Note: the PDK is modified. The flow below ran on IHP SG13G2 with a modified .lib file, in which the cells' delays, pin capacitances and power were randomly rescaled. The results are therefore not those of the original IHP SG13G2. The other PDK files (.lef, .gds, wire RC) are unchanged.

--- src/rtl/gb_oam_dma_arbiter.sv ---
// gb_oam_dma_arbiter: OAM DMA engine sharing one memory bus slot per clock with the CPU.
// During a transfer the CPU keeps HRAM and the DMA register; everything else is fenced off.
module gb_oam_dma_arbiter #(
    parameter logic [15:0] DMA_REG_ADDR = 16'hFF46,
    parameter logic [15:0] OAM_BASE     = 16'hFE00,
    parameter int          DMA_LEN      = 160,
    parameter logic [15:0] HRAM_LO      = 16'hFF80,
    parameter logic [15:0] HRAM_HI      = 16'hFFFE
) (
    input  logic        clk,
    input  logic        reset,
    input  logic [15:0] cpu_addr_i,
    input  logic [7:0]  cpu_data_i,
    input  logic        cpu_we_i,
    output logic [7:0]  cpu_data_o,
    output logic [15:0] mem_addr_o,
    output logic [7:0]  mem_data_o,
    output logic        mem_we_o,
    input  logic [7:0]  mem_data_i,
    output logic        dma_active_o
);
    typedef enum logic [1:0] {IDLE, START, READ, WRITE} state_t;

    state_t     state, state_n;
    logic [7:0] dma_src_q, idx_q, buf_q;
    logic [7:0] dma_src_n, idx_n, buf_n, page;
    logic       reg_hit, reg_wr, hram, cpu_own, dma_own, last;

    always_ff @(posedge clk or posedge reset) begin
        if (reset) begin
            state     <= IDLE;
            dma_src_q <= 8'hFF;
            idx_q     <= 8'h00;
            buf_q     <= 8'h00;
        end else begin
            state     <= state_n;
            dma_src_q <= dma_src_n;
            idx_q     <= idx_n;
            buf_q     <= buf_n;
        end
    end

    always_comb begin
        reg_hit = cpu_addr_i == DMA_REG_ADDR;
        reg_wr  = reg_hit && cpu_we_i;
        hram    = cpu_addr_i >= HRAM_LO && cpu_addr_i <= HRAM_HI;
        // Echo RAM pages E0-FF alias C0-DF
        page    = dma_src_q >= 8'hE0 ? dma_src_q - 8'h20 : dma_src_q;
        last    = idx_q == 8'(DMA_LEN - 1);
        cpu_own = !reg_hit && (state == IDLE || hram);
        dma_own = !cpu_own && (state == READ || state == WRITE);
        mem_addr_o   = !dma_own ? cpu_addr_i : state == READ ? {page, idx_q} : OAM_BASE + {8'h00, idx_q};
        mem_data_o   = dma_own ? buf_q : cpu_data_i;
        // A restart write in the same cycle as a DMA write wins and drops that write
        mem_we_o     = cpu_own ? cpu_we_i : dma_own && state == WRITE && !reg_wr;
        cpu_data_o   = reg_hit ? dma_src_q : cpu_own ? mem_data_i : 8'hFF;
        dma_active_o = state != IDLE;
        state_n   = state;
        dma_src_n = dma_src_q;
        idx_n     = idx_q;
        buf_n     = buf_q;
        if (reg_wr) begin
            dma_src_n = cpu_data_i;
            idx_n     = 8'h00;
            state_n   = START;
        end else if (state == START) begin
            state_n = READ;
        end else if (dma_own && state == READ) begin
            buf_n   = mem_data_i;
            state_n = WRITE;
        end else if (dma_own && state == WRITE) begin
            idx_n   = last ? 8'h00 : idx_q + 8'd1;
            state_n = last ? IDLE : READ;
        end
    end
endmodule

--- config.mk ---
export PLATFORM = ihp-sg13g2
export DESIGN_NAME = gb_oam_dma_arbiter
export DESIGN_NICKNAME = d
export VERILOG_FILES = /design/src/rtl/gb_oam_dma_arbiter.sv
export SDC_FILE = /design/constraint.sdc
export NUM_CORES = 1
export LEC_CHECK = 0
export ABC_AREA = 1
export BUFFER_PORTS_ARGS = -buffer_cell sg13g2_buf_2
export CORE_MARGIN = 20
export CORE_UTILIZATION = 45
export DETAILED_ROUTE_END_ITERATION = 16
export LIB_FILES = /design/modified/sg13g2_stdcell_typ_1p20V_25C.lib
export PLACE_DENSITY = 0.73
export REMOVE_ABC_BUFFERS = 1
export SYNTH_ARGS = -nofsm -noshare
export SYNTH_HDL_FRONTEND = slang
export SYNTH_SLANG_ARGS = --single-unit
--- constraint.sdc ---
create_clock -name clk -period 2.95 [get_ports clk]
set_clock_uncertainty 0.15 [all_clocks]
set_input_delay 0.59 -clock clk [delete_from_list [all_inputs] [get_ports clk]]
set_output_delay 0.59 -clock clk [all_outputs]
set_load 0.05 [all_outputs]
--- ihp-sg13g2_excerpts/config.mk ---
# Excerpt of ihp-sg13g2/config.mk
# A value set with ?= is a default, which the design's own settings replace.
export DONT_USE_CELLS += \
sg13g2_lgcp_1 \
sg13g2_sighold \
sg13g2_slgcp_1 \
sg13g2_dfrbp_2
export CORE_MARGIN ?= 17.5
export PLACE_DENSITY ?= 0.65
export MIN_ROUTING_LAYER    ?= Metal2
export MAX_ROUTING_LAYER    ?= Metal5
--- ihp-sg13g2_excerpts/tech.lef ---
# Excerpt of ihp-sg13g2/lef/sg13g2_tech.lef
LAYER Metal1
  TYPE ROUTING ;
  DIRECTION HORIZONTAL ;
  PITCH 0.42 ;
  WIDTH 0.16 ;
END Metal1
LAYER Metal2
  TYPE ROUTING ;
  DIRECTION VERTICAL ;
  PITCH 0.48 ;
  WIDTH 0.20 ;
END Metal2
LAYER Metal3
  TYPE ROUTING ;
  DIRECTION HORIZONTAL ;
  PITCH 0.42 ;
  WIDTH 0.20 ;
END Metal3
LAYER Metal4
  TYPE ROUTING ;
  DIRECTION VERTICAL ;
  PITCH 0.48 ;
  WIDTH 0.20 ;
END Metal4
LAYER Metal5
  TYPE ROUTING ;
  DIRECTION HORIZONTAL ;
  PITCH 0.42 ;
  WIDTH 0.20 ;
END Metal5
# Excerpt of ihp-sg13g2/lef/sg13g2_stdcell.lef
SITE CoreSite
  CLASS CORE ;
  SIZE 0.48 BY 3.78 ;
END CoreSite
--- ihp-sg13g2_excerpts/setRC.tcl ---
# Excerpt of ihp-sg13g2/setRC.tcl
# Resistance in kohm and capacitance in pF, per um of wire. Final timing uses extracted values instead.
set_layer_rc -layer Metal2 -resistance 2.53519E-03 -capacitance 1.69121E-04
set_layer_rc -layer Metal3 -resistance 1.54329E-03 -capacitance 1.82832E-04
set_layer_rc -layer Metal4 -resistance 6.31424E-04 -capacitance 1.66454E-04
set_layer_rc -layer Metal5 -resistance 6.84051E-04 -capacitance 8.57431E-05
set_wire_rc -signal -resistance 2.07259E-03 -capacitance 1.73072E-04
set_wire_rc -clock -resistance 2.48603E-03 -capacitance 1.44812E-04
--- ihp-sg13g2_excerpts/modified/cells.lib ---
/* Modified .lib (not the original IHP SG13G2 values) */
/* An excerpt, not the whole library; the values are the modified ones that the flow read. Cells:
   for some kinds of gate, the type with the most total area after synthesis of run 1. Some cells of
   the worst setup path after layout of run 1 are included. Some of that path's arcs have their
   delay table, with only the index points near the path's slews and loads. Of an arc's conditions,
   only those that set its delay on the path are kept. The other tables are samples, cut to their
   first index points. Other cells, attributes and tables are omitted. */
/* /design/modified/sg13g2_stdcell_typ_1p20V_25C.lib (modified) */
library (sg13g2_stdcell_typ_1p20V_25C) {
  delay_model : table_lookup;
  capacitive_load_unit (1,pf);
  leakage_power_unit : "1pW";
  time_unit : "1ns";
  voltage_unit : "1V";
  nom_voltage : 1.2;
  power_lut_template (POWER_7x7ds1) {
    variable_1 : input_transition_time;
    variable_2 : total_output_net_capacitance;
  }
  lu_table_template (TIMING_DELAY_7x7ds1) {
    variable_1 : input_net_transition;
    variable_2 : total_output_net_capacitance;
  }
  power_lut_template (passive_POWER_7x1ds1) {
    variable_1 : input_transition_time;
  }
  cell (sg13g2_a21oi_1) {
    area : 9.072;
    pin (Y) {
      direction : "output";
      function : "!((A1*A2)+B1)";
      max_capacitance : 0.3;
      timing () {
        related_pin : "B1";
        timing_sense : negative_unate;
        timing_type : combinational;
        when : "(A1 * !A2)";
        cell_fall (TIMING_DELAY_7x7ds1) {
          index_1 ("0.174, 0.3294");
          index_2 ("0.001, 0.0234");
          values ( \
            "0.08402, 0.234079", \
            "0.106551, 0.312202" \
          );
        }
      }
    }
    pin (A1) {
      direction : "input";
      capacitance : 0.00349615;
      rise_capacitance : 0.00346367;
      fall_capacitance : 0.00352863;
    }
    pin (A2) {
      direction : "input";
      capacitance : 0.00353741;
      rise_capacitance : 0.00359115;
      fall_capacitance : 0.00348367;
    }
    pin (B1) {
      direction : "input";
      capacitance : 0.00333882;
      rise_capacitance : 0.00342061;
      fall_capacitance : 0.00325704;
    }
  }
  cell (sg13g2_a22oi_1) {
    area : 10.8486;
    cell_leakage_power : 208.298;
    pin (Y) {
      direction : "output";
      function : "!((A1*A2)+(B1*B2))";
      max_capacitance : 0.3;
    }
    pin (A1) {
      direction : "input";
      capacitance : 0.00360019;
      rise_capacitance : 0.00357346;
      fall_capacitance : 0.00362691;
    }
    pin (A2) {
      direction : "input";
      capacitance : 0.003591;
      rise_capacitance : 0.00365059;
      fall_capacitance : 0.00353142;
    }
    pin (B1) {
      direction : "input";
      capacitance : 0.00352393;
      rise_capacitance : 0.00368306;
      fall_capacitance : 0.00336481;
    }
    pin (B2) {
      direction : "input";
      capacitance : 0.00349785;
      rise_capacitance : 0.0035714;
      fall_capacitance : 0.00342432;
    }
  }
  cell (sg13g2_and2_1) {
    area : 9.072;
    cell_leakage_power : 297.238;
    pin (X) {
      direction : "output";
      function : "(A*B)";
      max_capacitance : 0.3;
      timing () {
        related_pin : "A";
        timing_sense : positive_unate;
        timing_type : combinational;
        cell_rise (TIMING_DELAY_7x7ds1) {
          index_1 ("0.0186, 0.0966");
          index_2 ("0.001, 0.0234");
          values ( \
            "0.0914905, 0.186413", \
            "0.135912, 0.232178" \
          );
        }
      }
    }
    pin (A) {
      direction : "input";
      capacitance : 0.00236458;
      rise_capacitance : 0.00236626;
      fall_capacitance : 0.00236289;
    }
    pin (B) {
      direction : "input";
      capacitance : 0.00235859;
      rise_capacitance : 0.00240823;
      fall_capacitance : 0.00230895;
    }
  }
  cell (sg13g2_buf_1) {
    area : 7.2576;
    cell_leakage_power : 137.896;
    pin (X) {
      direction : "output";
      function : "A";
      max_capacitance : 0.3;
    }
    pin (A) {
      direction : "input";
      capacitance : 0.00296504;
      rise_capacitance : 0.00300348;
      fall_capacitance : 0.00292661;
    }
  }
  cell (sg13g2_buf_2) {
    area : 9.072;
    pin (X) {
      direction : "output";
      function : "A";
      max_capacitance : 0.6;
      timing () {
        related_pin : "A";
        timing_sense : positive_unate;
        timing_type : combinational;
        cell_rise (TIMING_DELAY_7x7ds1) {
          index_1 ("0.0186, 0.0966, 0.174, 0.3294");
          index_2 ("0.001, 0.0468, 0.078, 0.1296");
          values ( \
            "0.0611144, 0.13756, 0.185264, 0.263691", \
            "0.101924, 0.179548, 0.2272, 0.305572", \
            "0.128329, 0.207568, 0.255292, 0.333761", \
            "0.166543, 0.250392, 0.297339, 0.375351" \
          );
        }
      }
    }
    pin (A) {
      direction : "input";
      capacitance : 0.00343123;
      rise_capacitance : 0.00348853;
      fall_capacitance : 0.00337393;
    }
  }
  cell (sg13g2_dfrbpq_1) {
    area : 48.9888;
    cell_leakage_power : 1322.24;
    pin (Q) {
      direction : "output";
      function : "IQ";
      max_capacitance : 0.3;
      timing () {
        related_pin : "CLK";
        timing_sense : non_unate;
        timing_type : rising_edge;
        cell_rise (TIMING_DELAY_7x7ds1) {
          index_1 ("0.0186, 0.0966, 0.174");
          index_2 ("0.001, 0.0234");
          values ( \
            "0.168817, 0.23928", \
            "0.209394, 0.280478", \
            "0.237116, 0.30807" \
          );
        }
      }
    }
    pin (CLK) {
      direction : "input";
      capacitance : 0.00326822;
      rise_capacitance : 0.00350383;
      fall_capacitance : 0.00299334;
      internal_power () {
        rise_power (passive_POWER_7x1ds1) {
          index_1 ("0.0186, 0.0966");
          values ( \
            "0.0128143, 0.0123662" \
          );
        }
      }
    }
    pin (D) {
      direction : "input";
      capacitance : 0.00167515;
      rise_capacitance : 0.00166325;
      fall_capacitance : 0.00168707;
    }
    pin (RESET_B) {
      direction : "input";
      capacitance : 0.00600226;
      rise_capacitance : 0.00601398;
      fall_capacitance : 0.00599249;
    }
    ff (IQ,IQN) {
      clear : "RESET_B'";
      clocked_on : "CLK";
      next_state : "D";
    }
  }
  cell (sg13g2_inv_1) {
    area : 5.4432;
    cell_leakage_power : 83.7943;
    pin (Y) {
      direction : "output";
      function : "!(A)";
      max_capacitance : 0.3;
      timing () {
        related_pin : "A";
        timing_sense : negative_unate;
        timing_type : combinational;
        cell_rise (TIMING_DELAY_7x7ds1) {
          index_1 ("0.0186, 0.0966, 0.174");
          index_2 ("0.001, 0.0234");
          values ( \
            "0.0275567, 0.113762", \
            "0.0533768, 0.170688", \
            "0.0662755, 0.21578" \
          );
        }
      }
    }
    pin (A) {
      direction : "input";
      capacitance : 0.00387106;
      rise_capacitance : 0.00394092;
      fall_capacitance : 0.00380121;
    }
  }
  cell (sg13g2_mux2_1) {
    area : 18.144;
    cell_leakage_power : 381.825;
    pin (X) {
      direction : "output";
      function : "(!S*A0)+(S*A1)";
      max_capacitance : 0.3;
      timing () {
        related_pin : "A0";
        timing_sense : positive_unate;
        timing_type : combinational;
        cell_rise (TIMING_DELAY_7x7ds1) {
          index_1 ("0.0186, 0.0966");
          index_2 ("0.001, 0.0234");
          values ( \
            "0.104202, 0.197346", \
            "0.151042, 0.244625" \
          );
        }
      }
    }
    pin (A0) {
      direction : "input";
      capacitance : 0.00325324;
      rise_capacitance : 0.00330292;
      fall_capacitance : 0.00320355;
    }
    pin (A1) {
      direction : "input";
      capacitance : 0.00337499;
      rise_capacitance : 0.00342447;
      fall_capacitance : 0.00332551;
    }
    pin (S) {
      direction : "input";
      capacitance : 0.00590886;
      rise_capacitance : 0.00596301;
      fall_capacitance : 0.00585472;
    }
  }
  cell (sg13g2_nand2_1) {
    area : 7.2576;
    cell_leakage_power : 134.868;
    pin (Y) {
      direction : "output";
      function : "!(A*B)";
      max_capacitance : 0.3;
      timing () {
        related_pin : "B";
        timing_sense : negative_unate;
        timing_type : combinational;
        cell_fall (TIMING_DELAY_7x7ds1) {
          index_1 ("0.0186, 0.0966");
          index_2 ("0.001, 0.0234");
          values ( \
            "0.0504877, 0.184572", \
            "0.0859599, 0.237686" \
          );
        }
      }
      internal_power () {
        related_pin : "B";
        rise_power (POWER_7x7ds1) {
          index_1 ("0.0186, 0.0966");
          index_2 ("0.001, 0.0234, 0.039");
          values ( \
            "0.00161125, 0.00173311, 0.00171273", \
            "0.00148524, 0.00162067, 0.00162496" \
          );
        }
      }
    }
    pin (A) {
      direction : "input";
      capacitance : 0.00369399;
      rise_capacitance : 0.00374738;
      fall_capacitance : 0.0036406;
    }
    pin (B) {
      direction : "input";
      capacitance : 0.00381199;
      rise_capacitance : 0.00396292;
      fall_capacitance : 0.00366106;
    }
  }
  cell (sg13g2_nor2_1) {
    area : 7.2576;
    cell_leakage_power : 104.484;
    pin (Y) {
      direction : "output";
      function : "!(A+B)";
      max_capacitance : 0.3;
    }
    pin (A) {
      direction : "input";
      capacitance : 0.00398329;
      rise_capacitance : 0.00394596;
      fall_capacitance : 0.00402063;
    }
    pin (B) {
      direction : "input";
      capacitance : 0.00382397;
      rise_capacitance : 0.00392053;
      fall_capacitance : 0.0037274;
    }
  }
  cell (sg13g2_nor3_2) {
    area : 16.3296;
    pin (Y) {
      direction : "output";
      function : "!(A+B+C)";
      max_capacitance : 0.6;
      timing () {
        related_pin : "A";
        timing_sense : negative_unate;
        timing_type : combinational;
        cell_rise (TIMING_DELAY_7x7ds1) {
          index_1 ("0.0186, 0.0966");
          index_2 ("0.001, 0.0468");
          values ( \
            "0.101938, 0.400789", \
            "0.13854, 0.440732" \
          );
        }
      }
    }
    pin (A) {
      direction : "input";
      capacitance : 0.00754519;
      rise_capacitance : 0.00745902;
      fall_capacitance : 0.00763137;
    }
    pin (B) {
      direction : "input";
      capacitance : 0.00753486;
      rise_capacitance : 0.0075327;
      fall_capacitance : 0.00753701;
    }
    pin (C) {
      direction : "input";
      capacitance : 0.00729912;
      rise_capacitance : 0.00752353;
      fall_capacitance : 0.00707471;
    }
  }
  cell (sg13g2_o21ai_1) {
    area : 9.072;
    cell_leakage_power : 286.206;
    pin (Y) {
      direction : "output";
      function : "!((A1+A2)*B1)";
      max_capacitance : 0.3;
      timing () {
        related_pin : "B1";
        timing_sense : negative_unate;
        timing_type : combinational;
        when : "(!A1 * A2)";
        cell_rise (TIMING_DELAY_7x7ds1) {
          index_1 ("0.0186, 0.0966");
          index_2 ("0.001, 0.0234");
          values ( \
            "0.0422002, 0.167219", \
            "0.0804871, 0.237082" \
          );
        }
      }
      internal_power () {
        related_pin : "B1";
        rise_power (POWER_7x7ds1) {
          index_1 ("0.0186, 0.0966");
          index_2 ("0.001, 0.0234, 0.039");
          values ( \
            "0.00126008, 0.0016422, 0.00163653", \
            "0.00114597, 0.00146658, 0.00149558" \
          );
        }
      }
    }
    pin (A1) {
      direction : "input";
      capacitance : 0.0043493;
      rise_capacitance : 0.00446879;
      fall_capacitance : 0.00422981;
    }
    pin (A2) {
      direction : "input";
      capacitance : 0.00430937;
      rise_capacitance : 0.00455053;
      fall_capacitance : 0.00406822;
    }
    pin (B1) {
      direction : "input";
      capacitance : 0.00414042;
      rise_capacitance : 0.00425651;
      fall_capacitance : 0.00402434;
    }
  }
  cell (sg13g2_or3_1) {
    area : 12.7008;
    cell_leakage_power : 245.065;
    pin (X) {
      direction : "output";
      function : "(A+B+C)";
      max_capacitance : 0.3;
      timing () {
        related_pin : "A";
        timing_sense : positive_unate;
        timing_type : combinational;
        cell_fall (TIMING_DELAY_7x7ds1) {
          index_1 ("0.0186, 0.0966");
          index_2 ("0.001, 0.0234, 0.039");
          values ( \
            "0.127646, 0.199593, 0.235951", \
            "0.153574, 0.225669, 0.26237" \
          );
        }
      }
    }
    pin (A) {
      direction : "input";
      capacitance : 0.00295742;
      rise_capacitance : 0.00296948;
      fall_capacitance : 0.00294537;
    }
    pin (B) {
      direction : "input";
      capacitance : 0.0028815;
      rise_capacitance : 0.00292339;
      fall_capacitance : 0.0028396;
    }
    pin (C) {
      direction : "input";
      capacitance : 0.00273951;
      rise_capacitance : 0.0028493;
      fall_capacitance : 0.00262973;
    }
  }
  cell (sg13g2_or4_1) {
    area : 14.5152;
    pin (X) {
      direction : "output";
      function : "(A+B+C+D)";
      max_capacitance : 0.3;
      timing () {
        related_pin : "D";
        timing_sense : positive_unate;
        timing_type : combinational;
        cell_fall (TIMING_DELAY_7x7ds1) {
          index_1 ("0.0966, 0.174");
          index_2 ("0.001, 0.0234, 0.039");
          values ( \
            "0.159913, 0.243506, 0.283361", \
            "0.182926, 0.266902, 0.30705" \
          );
        }
      }
    }
    pin (A) {
      direction : "input";
      capacitance : 0.00295015;
      rise_capacitance : 0.00296516;
      fall_capacitance : 0.00293514;
    }
    pin (B) {
      direction : "input";
      capacitance : 0.00284675;
      rise_capacitance : 0.00288676;
      fall_capacitance : 0.00280675;
    }
    pin (C) {
      direction : "input";
      capacitance : 0.0028094;
      rise_capacitance : 0.00286752;
      fall_capacitance : 0.0027513;
    }
    pin (D) {
      direction : "input";
      capacitance : 0.00271581;
      rise_capacitance : 0.00283469;
      fall_capacitance : 0.00259693;
    }
  }
  cell (sg13g2_xnor2_1) {
    area : 14.5152;
    cell_leakage_power : 255.145;
    pin (Y) {
      direction : "output";
      function : "!(A^B)";
      max_capacitance : 0.3;
      timing () {
        related_pin : "A";
        timing_sense : non_unate;
        timing_type : combinational;
        cell_rise (TIMING_DELAY_7x7ds1) {
          index_1 ("0.0186, 0.0966");
          index_2 ("0.001, 0.0234");
          values ( \
            "0.0728908, 0.249796", \
            "0.109797, 0.292901" \
          );
        }
      }
    }
    pin (A) {
      direction : "input";
      capacitance : 0.00601532;
      rise_capacitance : 0.00605083;
      fall_capacitance : 0.0059798;
    }
    pin (B) {
      direction : "input";
      capacitance : 0.00544449;
      rise_capacitance : 0.00546728;
      fall_capacitance : 0.0054217;
    }
  }
}
The following results are with the modified .lib, not the original.
# Cells and area after synthesis of run 1, for the excerpt's cell types

Cells by type:

| cell type                     | number | area of all instances (um^2) |
|---|---|---|
| dfrbpq_1                      | 26     | 1,273.7 |
| nand2_1                       | 60     | 435.5 |
| o21ai_1                       | 39     | 353.8 |
| inv_1                         | 41     | 223.2 |
| mux2_1                        | 9      | 163.3 |
| nor2_1                        | 16     | 116.1 |
| a22oi_1                       | 7      | 75.9 |
| or3_1                         | 3      | 38.1 |
| a21oi_1                       | 4      | 36.3 |
| buf_1                         | 5      | 36.3 |
| or4_1                         | 2      | 29.0 |
| xnor2_1                       | 2      | 29.0 |
| nor3_2                        | 1      | 16.3 |
| and2_1                        | 1      | 9.1 |
| buf_2                         | 1      | 9.1 |
| types not in the excerpt (12) | 27     | 261.3 |
| all cells                     | 244    | 3,106.0 |

# Slew, load and delay along the final worst setup path of run 1

Loads are pin plus wire capacitance. Wire resistance can move a delay away from a plain table lookup.

Path type: input -> output
Arrival at the input port: 0.5900 ns

Arc by arc:

| cell type | timing arc | edge in and out | wire delay to the input (ns) | slew at the input (ns) | load (pF) | cell delay (ns) |
|---|---|---|---|---|---|---|
| buf_2     | A->X       | rise->rise      | 0.0000                       | 0.0001                 | 0.0103    | 0.0669 |
| nand2_1   | B->Y       | rise->fall      | 0.0000                       | 0.0339                 | 0.0044    | 0.0780 |
| or3_1     | A->X       | fall->fall      | 0.0000                       | 0.0549                 | 0.0257    | 0.2167 |
| buf_1     | A->X       | fall->fall      | 0.0007                       | 0.0954                 | 0.0075    | 0.1105 |
| buf_1     | A->X       | fall->fall      | 0.0002                       | 0.0373                 | 0.0146    | 0.1026 |
| nor3_2    | A->Y       | fall->rise      | 0.0001                       | 0.0585                 | 0.0210    | 0.2518 |
| a21oi_1   | B1->Y      | rise->fall      | 0.0004                       | 0.2436                 | 0.0144    | 0.1991 |
| or4_1     | D->X       | fall->fall      | 0.0001                       | 0.1703                 | 0.0146    | 0.2327 |
| o21ai_1   | B1->Y      | fall->rise      | 0.0001                       | 0.0771                 | 0.0070    | 0.1106 |
| buf_2     | A->X       | rise->rise      | 0.0001                       | 0.1726                 | 0.0536    | 0.2171 |

Data arrival time: 2.1785 ns
Data required time: 2.2100 ns
Path slack: 0.0315 ns

The following results are with the modified .lib, not the original.
==> metrics.txt, run 1 <==
Clock Sink Count 26; n_diodes 0; status finished clean; measured slew at the worst slew-check pin about 280 ps; number of filler instances in the final layout ~360; wire length per cell roughly 22 um; global-route wire length before repair roughly 12000 um; Max Slew Vio Count 0; area grow syn2layout 35.9%; Starting Density 0.474; cell with the largest stage delay on the worst path nor3_2; n_taps 0; Max FO, Critical Path 3; critical path class in2out; YS warnings 1; Metal3 WL about 3000 um; die area ~0.015 mm^2; Final period util 0.989; Nets ~380; pwr dens a little over 500 mW/mm^2; vias in the first global route around 1800; CTS Buf Count 5; critical path's largest stage delay approximately 250 ps; Netlist cell types 27; CP Data Arrival Time between 2000 and 2500 ps; CTS tree done; remaining antenna violation count 0; initial DRC count 77; Boundary Pins 69; gpl congestion 0.534; H-tree Lvls 2; final setup vio count 0; sum of negative setup slack 0 ps; Crit. End Element primary output; register bit total from synthesis 26; HPWL after DPL between 6000 and 7000 um; clk root buf buf_4; sequential fraction of the synthesis area 0.410; Final Hold Viols 0; RSZ-0062 raised after global routing yes; worst-path cell chain buf_2 -> nand2_1 -> or3_1 -> buf_1 -> buf_1 -> nor3_2 -> a21oi_1 -> or4_1 -> o21ai_1 -> buf_2; gr usage total 0.0673; Std-Cell Rows 21; Post-Syn Area 0.00311 mm^2; initial antenna violation count 0; Detailed Route WL approximately 7600 um; Metal2 Routed Length 4320 um; Max Cap Viol 0; die height between 100 and 150 um; IO Port Bufs 68; Gate Count Post-Synth 244; total length of routed Metal4 wires roughly 260 um; mean post-synth cell area approximately 13 um^2; GRT overflow 0; Via density 5.44; Tot Pwr around 2.2 mW; max-fanout violation count 0; HP Class reg2reg; relative max-transition margin 0.886; share of layout cells above drive strength 1 0.291; clock latency on the worst-skew pair about 220 ps; core area between 0.006 and 0.007 mm^2; DR vias 1873; Worst-path clk slew about 60 ps; Tmin final a little under 3000 ps; largest net degree at the start of global routing 9; Initial DRT Pass Iterations 4; CP Launch Type primary input; cell leakage power approximately 250 nW; critical path data required time ~2200 ps; clock buffer depth 2; fmax roughly 0.34 GHz; Die W around 120 um; remaining routing DRC violations 0; Max IR drop VDD between 8000 and 9000 uV
==> flip-flops by register name, summed over array words and instances (netlist names) <==
register and flops:
dma_src_q 8, idx_q 8, state 2, buf_q 8
==> where the power goes <==
part / total (mW) / switching (mW) / internal (mW)
Sequential: 0.789 / 0.0542 / 0.735
Clock: 0.173 / 0.0852 / 0.0878
Combinational: 1.20 / 0.785 / 0.420
Total: 2.17 / 0.924 / 1.24
==> cells by family after synthesis <==
group | synth area share
DFF | 0.410
AOI/OAI and AO/OA | 0.150
and+or+nand+nor | 0.281
buffers and inverters | 0.0970
xor gates and xnor gates | 0.00935
muxes | 0.0526
==> worst paths after layout <==
kind | start | end | slack (ps) | cells past startpoint
min | buf_q[6]$_DFFE_PP0P_ | buf_q[6]$_DFFE_PP0P_ | 230 | 2
max in group asynchronous | reset | idx_q[3]$_DFFE_PP0P_ | 1440 | 4
max | cpu_addr_i[9] | mem_we_o | 30 | 10
min reg2reg | buf_q[6]$_DFFE_PP0P_ | buf_q[6]$_DFFE_PP0P_ | 230 | 2
min in group asynchronous | reset | idx_q[5]$_DFFE_PP0P_ | 690 | 2
max reg2reg | state[1]$_DFFE_PP0P_ | buf_q[4]$_DFFE_PP0P_ | 840 | 11
==> through the flow <==
stage | util | std cells | hold slack (ps) | area, um^2 | worst slack, ps
5_1_grt | 0.644 | 344 | 253 | 4220 | -48.2
3_3_place_gp | 0.598 | 334 | 211 | 3920 | 40.8
3_5_place_dp | 0.598 | 334 | 219 | 3920 | 2.69
6_report | 0.644 | 344 | 232 | 4220 | 31.5
2_1_floorplan | - | 237 | 199 | 3050 | -1410
4_1_cts | 0.612 | 341 | 238 | 4010 | 33.6
==> what timing repair did <==
item                       CTS  global route
hold buffers                 0             0
setup endpoints to repair    2            32
pin swaps                    0            14
setup buffers                0             3
resized for setup            1            30
==> per-layer routing <==
layer,global-route usage,vias to the layer above,part of all wire
Metal4,0.00123,0,0.034
Metal3,0.0967,47,0.40
Metal5,0,-,0
Metal2,0.182,826,0.57
Metal1,-,1000,-
==> Yosys cell counts <==
library cell,number,area (um^2)
nand2b_1,3,27.2
or3_1,3,38.1
nand3b_1,1,12.7
nand4_1,1,10.9
nand2_1,60,435
nor3_1,3,27.2
inv_4,1,10.9
buf_1,5,36.3
inv_2,1,7.26
nor3_2,1,16.3
inv_1,41,223
buf_4,1,14.5
nor2_2,1,10.9
dfrbpq_1,26,1270
or4_1,2,29.0
nor2b_1,3,27.2
buf_2,1,9.07
mux2_1,9,163
nand2_2,2,21.8
nor2_1,16,116
or2_1,2,18.1
o21ai_1,39,354
nand3_1,8,72.6
xnor2_1,2,29.0
a21oi_1,4,36.3
a22oi_1,7,75.9
and2_1,1,9.07
==> worst max-delay path, delay by kind of cell <==
kind                   cells  cell delay, ps
buffers and inverters      4             500
AND/OR/NAND/NOR            4             780
AO/OA/AOI/OAI              2             310
==> cell usage in the layout, fill, tap and decap left out, types with 7 or more instances in the layout <==
cell type	n
a22oi_1	7
inv_1	41
nand3_1	8
nand2_2	8
mux2_1	9
dfrbpq_1	26
buf_1	24
nor2_1	12
nand2_1	54
buf_2	61
o21ai_1	39
buf_4	16
==> area by class of cell <==
class / count / area, um^2 / share of cell area
repair buffers: 100 / 1030 / 0.245
inverters: 43 / 252 / 0.0598
flip-flops and latches: 26 / 1270 / 0.302
clock buffers: 7 / 90.7 / 0.0215
multi-input cells: 168 / 1570 / 0.372
Power figures use the tool's default switching activity.
==> inputs of run 2 (changes only) <==
Settings changed: CORE_UTILIZATION 45 to 44, PLACE_DENSITY 0.73 to 0.71.
The following results are with the modified .lib, not the original.
==> run 2 against run 1 <==
- register-to-register slack got worse by 80 ps
- die area increased by 1.5%
- setup slack improved by 14 ps
- critical endpoint is now mem_addr_o[7]
==> metrics.txt, run 2 (same netlist as run 1, synthesis figures left out) <==
relative max-transition margin 0.878 (-0.00862); combinational power share 0.550 (-0.006); sequential cell fraction of total power 0.369 (+0.005); H-tree Lvls 2 (unchanged); Clock Sink Count 26 (unchanged); Max Slew Vio Count 0 (unchanged); number of filler instances in the final layout 400 (+10%); Via density 5.25 (-3.7%); remaining antenna violation count 0 (unchanged); die area 0.0154 mm^2 (+1.5%); CP Data Arrival Time 2160 ps (-20 ps); Most Crowded Layer GR Metal2; CTS tree done; CP Launch Type primary input; HPWL after DPL 6230 um (-0.50%); die height 124 um (+0.76%); Cell Int Power 1.22 mW (-2.0%); hold path depth 2 (unchanged); Critical R2R Launch state[1]$_DFFE_PP0P_; commonest non-fill, non-tap cell in the layout buf_2; clock latency on the worst-skew pair 220 ps (about the same); Max Cap Viol 0 (unchanged); max-fanout violation count 0 (unchanged); Multi-input gate area 0.00157 mm^2 (-0.23%); pwr dens 521 mW/mm^2 (+1.5%); share of layout cells above drive strength 1 0.289 (-0.00122); Clk pwr share 0.081 (about the same); Final period util 0.985 (-0.00464); status finished clean; wire length per cell 21.7 um (-1.6%); Metal2 Use GR 0.175 (-0.00721); measured slew at the worst slew-check pin 306 ps (+21.6 ps); Metal4 Use GR 0 (-0.00123); Tmin final 2900 ps (-13.7 ps); R2R setup slack 760 ps (-80 ps); Max IR drop VDD 6260 uV (-26%); hold_sp buf_q[5]$_DFFE_PP0P_; largest net degree at the start of global routing 9 (unchanged); Sw Share 0.430 (+0.00341); Boundary Pins 69 (unchanged); fmax 0.344 GHz (+0.47%); cells on worst reg2reg path 10 (-1); final setup vio count 0 (unchanged); Worst-path clk slew 60 ps (about the same); cell leakage power 253 nW (+2.8%); Final Hold Viols 0 (unchanged); Detailed Route WL 7420 um (-2.2%); Max FO, Critical Path 8 (+5); sequential cell area 0.00127 mm^2 (unchanged); critical path data required time 2210 ps (about the same); gpl congestion 0.500 (-6.5%); gr usage total 0.0653 (-0.00202); Hold Slack 235 ps (+2.69 ps); Nets 377 (-0.53%); initial antenna violation count 0 (unchanged); Psw 0.919 mW (-0.60%); DR vias 1794 (-4.2%); Crit. End Element primary output; IO Port Bufs 68 (unchanged); CTS Buf Count 5 (unchanged); remaining routing DRC violations 0 (unchanged); DP Area 0.00394 mm^2 (+0.60%); initial DRC count 71 (-7.8%); HP Class reg2reg; core area 0.00663 mm^2 (+1.2%); Regs by FF count buf_q (8), dma_src_q (8), idx_q (8); clk root buf buf_4; critical path class in2out; GRT overflow 0 (unchanged); Die W 124 um (+0.76%); clock buffer depth 2 (unchanged); area grow syn2layout 32.0%; Starting Density 0.469 (-0.00545); Layout Cell Area excl Fill 0.00410 mm^2 (-2.8%); most frequent cells in the layout buf_2, nand2_1, inv_1; Std-Cell Rows 21 (unchanged); Initial DRT Pass Iterations 4 (unchanged); RSZ-0062 raised after global routing yes; CTS Hold Bufs 0 (unchanged); vias in the first global route 1825 (+0.33%); n_diodes 0 (unchanged); global-route wire length before repair 11400 um (-1.3%); GRT Metal3 Usage 0.0960 (-0.000721); hold endpoint buf_q[5]$_DFFE_PP0P_; n_taps 0 (unchanged); worst r2r dst idx_q[5]$_DFFE_PP0P_
==> run 2: cell count changes in the layout (fill, tap and decap cells not counted) <==
cell and delta:
buf_1 -2, buf_16 -1, buf_2 +11, buf_4 -10, inv_2 +1, inv_8 -1, nor2_1 +1, nor2_2 -1
==> run 2: area by class of cell <==
class | count | area share
Inverter | 43 | 0.0588
Multi-Input combinational cell | 168 | 0.382
Sequential cell | 26 | 0.311
Timing Repair Buffer | 98 | 0.226
Clock buffer | 7 | 0.0221
==> run 2: per-layer routing <==
metal,wire (um),vias to the layer above
Metal4,83,0
Metal5,0,-
Metal3,2910,16
Metal1,-,997
Metal2,4420,781
==> run 2: critical path: stages <==
cell and delay [ps]:
buf_2 80, inv_2 60, nor2_2 90, nand2_2 90, nor2_2 110, nand3_1 220
nand2_2 170, nand2_2 140, buf_8 140, buf_8 100, o21ai_1 160, buf_2 210
==> run 2: power groups by stage <==
stage	logic [mW]	clock network, mW	registers (mW)
after floorplan	0.736	0	0.785
after global placement	1.15	0	0.796
after detailed placement	1.16	0	0.797
after CTS	1.16	0.176	0.788
after global routing	1.26	0.188	0.796
final	1.18	0.172	0.789
==> run 2: worst max-delay path by stage <==
stage	from	end	cells past startpoint
2_1_floorplan	cpu_addr_i[13]	mem_addr_o[0]	7
3_3_place_gp	cpu_addr_i[13]	mem_data_o[3]	12
3_5_place_dp	cpu_addr_i[8]	mem_addr_o[7]	12
4_1_cts	cpu_addr_i[8]	mem_addr_o[7]	12
5_1_grt	cpu_addr_i[8]	mem_addr_o[7]	12
6_report	cpu_addr_i[8]	mem_addr_o[7]	12
==> run 2: what timing repair did <==
item,CTS,global route
setup buffers,1,1
pin swaps,1,3
resized for setup,0,13
endpoints found under the hold margin,0,0
endpoints found under the setup margin,3,28
==> run 2: through the flow <==
step / setup TNS, ps / util / setup WS [ps] / std cells / power [mW]
after floorplan: -24380 / - / -1410 / 237 / 1.52
after CTS: 0 / 0.609 / 7.53 / 341 / 2.13
final: 0 / 0.619 / 45.1 / 342 / 2.14
after global routing: -211 / 0.619 / -36.6 / 342 / 2.24
after detailed placement: -5.89 / 0.595 / -5.89 / 333 / 1.96
after global placement: 0 / 0.595 / 38.7 / 333 / 1.94
==> inputs of run 3 (changes only) <==
--- a/config.mk
+++ b/config.mk
@@ -13,4 +13,5 @@
 export LIB_FILES = /design/modified/sg13g2_stdcell_typ_1p20V_25C.lib
 export PLACE_DENSITY = 0.71
+export RECOVER_POWER = 50
 export REMOVE_ABC_BUFFERS = 1
 export SYNTH_ARGS = -nofsm -noshare
--- a/constraint.sdc
+++ b/constraint.sdc
@@ -3,3 +3,3 @@
 set_input_delay 0.59 -clock clk [delete_from_list [all_inputs] [get_ports clk]]
 set_output_delay 0.59 -clock clk [all_outputs]
-set_load 0.05 [all_outputs]
+set_load 0.01 [all_outputs]
The following results are with the modified .lib, not the original.
==> run 3 against run 2 <==
- first-iteration DRC count shrank 38%
- sequential cell count is the same
- critical endpoint is now mem_addr_o[15]
- die area is the same
- non-clock buffer count shrank 5
- core utilization shrank 1.4 points
==> metrics.txt, run 3 (same netlist as run 1, synthesis figures left out) <==
status finished clean; Regs by FF count buf_q (8), dma_src_q (8), idx_q (8); Max Cap Viol 0 (unchanged); max-fanout violation count 0 (unchanged); relative max-transition margin 0.881 (+0.00350); Sw Share 0.333 (-0.0969); share of layout cells above drive strength 1 0.267 (-0.0224); WP buf/inv 5 (unchanged); Multi-input gate area 0.00153 mm^2 (-2.3%); final setup vio count 0 (unchanged); Final period util 0.978 (-0.00625); hold endpoint buf_q[7]$_DFFE_PP0P_; Final Hold Viols 0 (unchanged); R2R setup slack 770 ps (about the same); critical path's largest stage delay 260 ps (+40 ps); Max Slew Vio Count 0 (unchanged); hold_sp buf_q[7]$_DFFE_PP0P_; CTS tree done; cells on worst reg2reg path 11 (+1); Cell Int Power 1.19 mW (-2.6%); Largest delay share family, worst path simple AND/OR/NAND/NOR gates; critical path class in2out; global-route wire length before repair 11500 um (+0.31%); Starting Density 0.469 (unchanged); vias in the first global route 1769 (-3.1%); GRT overflow 0 (unchanged); Tot Pwr 1.78 mW (-17%); worst-path cell chain buf_2 -> inv_2 -> nor2_2 -> nand2_1 -> nor2_1 -> nand3_1 -> nand2_2 -> nand2_2 -> buf_2 -> buf_8 -> a22oi_1 -> buf_2; n_diodes 0 (unchanged); wire length per cell 21.8 um (+0.58%); RSZ-0062 raised after global routing no; pwr dens 444 mW/mm^2 (-15%); number of filler instances in the final layout 389 (-2.8%); measured slew at the worst slew-check pin 298 ps (-8.78 ps); Clk pwr share 0.096 (+0.015); Clock Sink Count 26 (unchanged); Nets 372 (-1.3%); Die W 124 um (unchanged); initial DRC count 44 (-38%); initial antenna violation count 0 (unchanged); clock buffer depth 2 (unchanged); remaining routing DRC violations 0 (unchanged); HP Class reg2reg; combinational power share 0.461 (-0.089); core area 0.00663 mm^2 (unchanged); worst r2r dst idx_q[5]$_DFFE_PP0P_; Initial DRT Pass Iterations 4 (unchanged); clk root buf buf_4; CTS Hold Bufs 0 (unchanged); CP Data Arrival Time 2150 ps (about the same); HPWL after DPL 6200 um (-0.44%); CTS Buf Count 5 (unchanged); most frequent cell on the critical path buf_2; Boundary Pins 69 (unchanged); fmax 0.346 GHz (+0.64%); H-tree Lvls 2 (unchanged); n_taps 0 (unchanged); sequential cell area 0.00127 mm^2 (unchanged); Psw 0.592 mW (-36%); clock latency on the worst-skew pair 220 ps (about the same); Std-Cell Rows 21 (unchanged); area grow syn2layout 29.0%; fin util 0.604 (-0.0142); commonest non-fill, non-tap cell in the layout buf_2; Worst-path clk slew 60 ps (about the same); Max IR drop VDD 4870 uV (-22%); Crit. End Element primary output; remaining antenna violation count 0 (unchanged); most frequent cells in the layout buf_2, nand2_1, inv_1; largest net degree at the start of global routing 9 (unchanged); Tmin final 2890 ps (-18.4 ps); sequential cell fraction of total power 0.443 (+0.074); IO Port Bufs 68 (unchanged); Max FO, Critical Path 5 (-3); sum of negative setup slack 0 ps (unchanged); gr usage total 0.0654 (+0.000131); Detailed Route WL 7350 um (-0.89%); cell with the largest stage delay on the worst path nand3_1; CP Launch Type primary input; critical path data required time 2210 ps (about the same); die height 124 um (unchanged); DP Worst Slack 28.2 ps (+34.1 ps); Critical R2R Launch state[1]$_DFFE_PP0P_; cell leakage power 261 nW (+3.1%); worst setup margin 63.6 ps (+18.4 ps); die area 0.0154 mm^2 (unchanged); Via density 5.36 (+2.2%); DR vias 1806 (+0.67%); hold path depth 2 (unchanged); gpl congestion 0.500 (about the same)
[run 3: cell types whose count changed in the layout (fill, tap and decap cells not counted), sizes merged]
cell,previous run,this run
buf,105,100
[run 3: how the worst max path moves through the flow]
stage                    from        endpoint  depth (start not counted)
6_report        cpu_addr_i[8]  mem_addr_o[15]                         12
5_1_grt         cpu_addr_i[5]   mem_addr_o[8]                         10
4_1_cts         cpu_addr_i[8]  mem_addr_o[15]                         12
3_5_place_dp    cpu_addr_i[8]  mem_addr_o[15]                         12
3_3_place_gp   cpu_addr_i[13]   mem_addr_o[8]                         12
2_1_floorplan  cpu_addr_i[13]   mem_addr_o[0]                          7
[run 3: power groups by stage]
stage | registers (mW) | logic [mW] | clock network [mW]
after floorplan | 0.785 | 0.423 | 0
after CTS | 0.788 | 0.824 | 0.176
final | 0.788 | 0.820 | 0.171
after global routing | 0.796 | 0.902 | 0.188
after detailed placement | 0.797 | 0.820 | 0
after global placement | 0.797 | 0.811 | 0
[run 3: layout make-up]
type / instances / share of cell area
flip-flops and latches: 26 / 0.318
multi-input cells: 168 / 0.382
clock buffers: 7 / 0.0226
repair buffers: 93 / 0.217
inverters: 43 / 0.0602
[run 3: stage by stage]
step / hold slack [ps] / cells / instance area (um^2)
3_3_place_gp: 215 / 328 / 3890
2_1_floorplan: 199 / 237 / 3050
4_1_cts: 240 / 335 / 3980
3_5_place_dp: 220 / 328 / 3890
5_1_grt: 269 / 337 / 4010
6_report: 236 / 337 / 4010
[run 3: worst reg2reg max path, stage by stage (launching register included)]
cell,delay [ps]
dfrbpq_1,280
inv_1,150
nand2_1,160
nand2_1,140
nand2_2,100
buf_1,130
buf_4,150
nand3_1,160
nand2_1,270
inv_1,170
nor2b_1,120
a21oi_1,80
[run 3: repair_timing]
action / CTS / global route
setup buffers: 0 / 2
gates resized for setup: 0 / 5
endpoints found under the setup margin: 0 / 28
[run 3: routing by layer]
| metal | up-vias | routed length, um | global-route usage |
|---|---|---|---|
| Metal1 | 984 | - | - |
| Metal2 | 798 | 4380 | 0.175 |
| Metal3 | 24 | 2900 | 0.0966 |
| Metal4 | 0 | 75 | 0 |
| Metal5 | - | 0 | 0 |
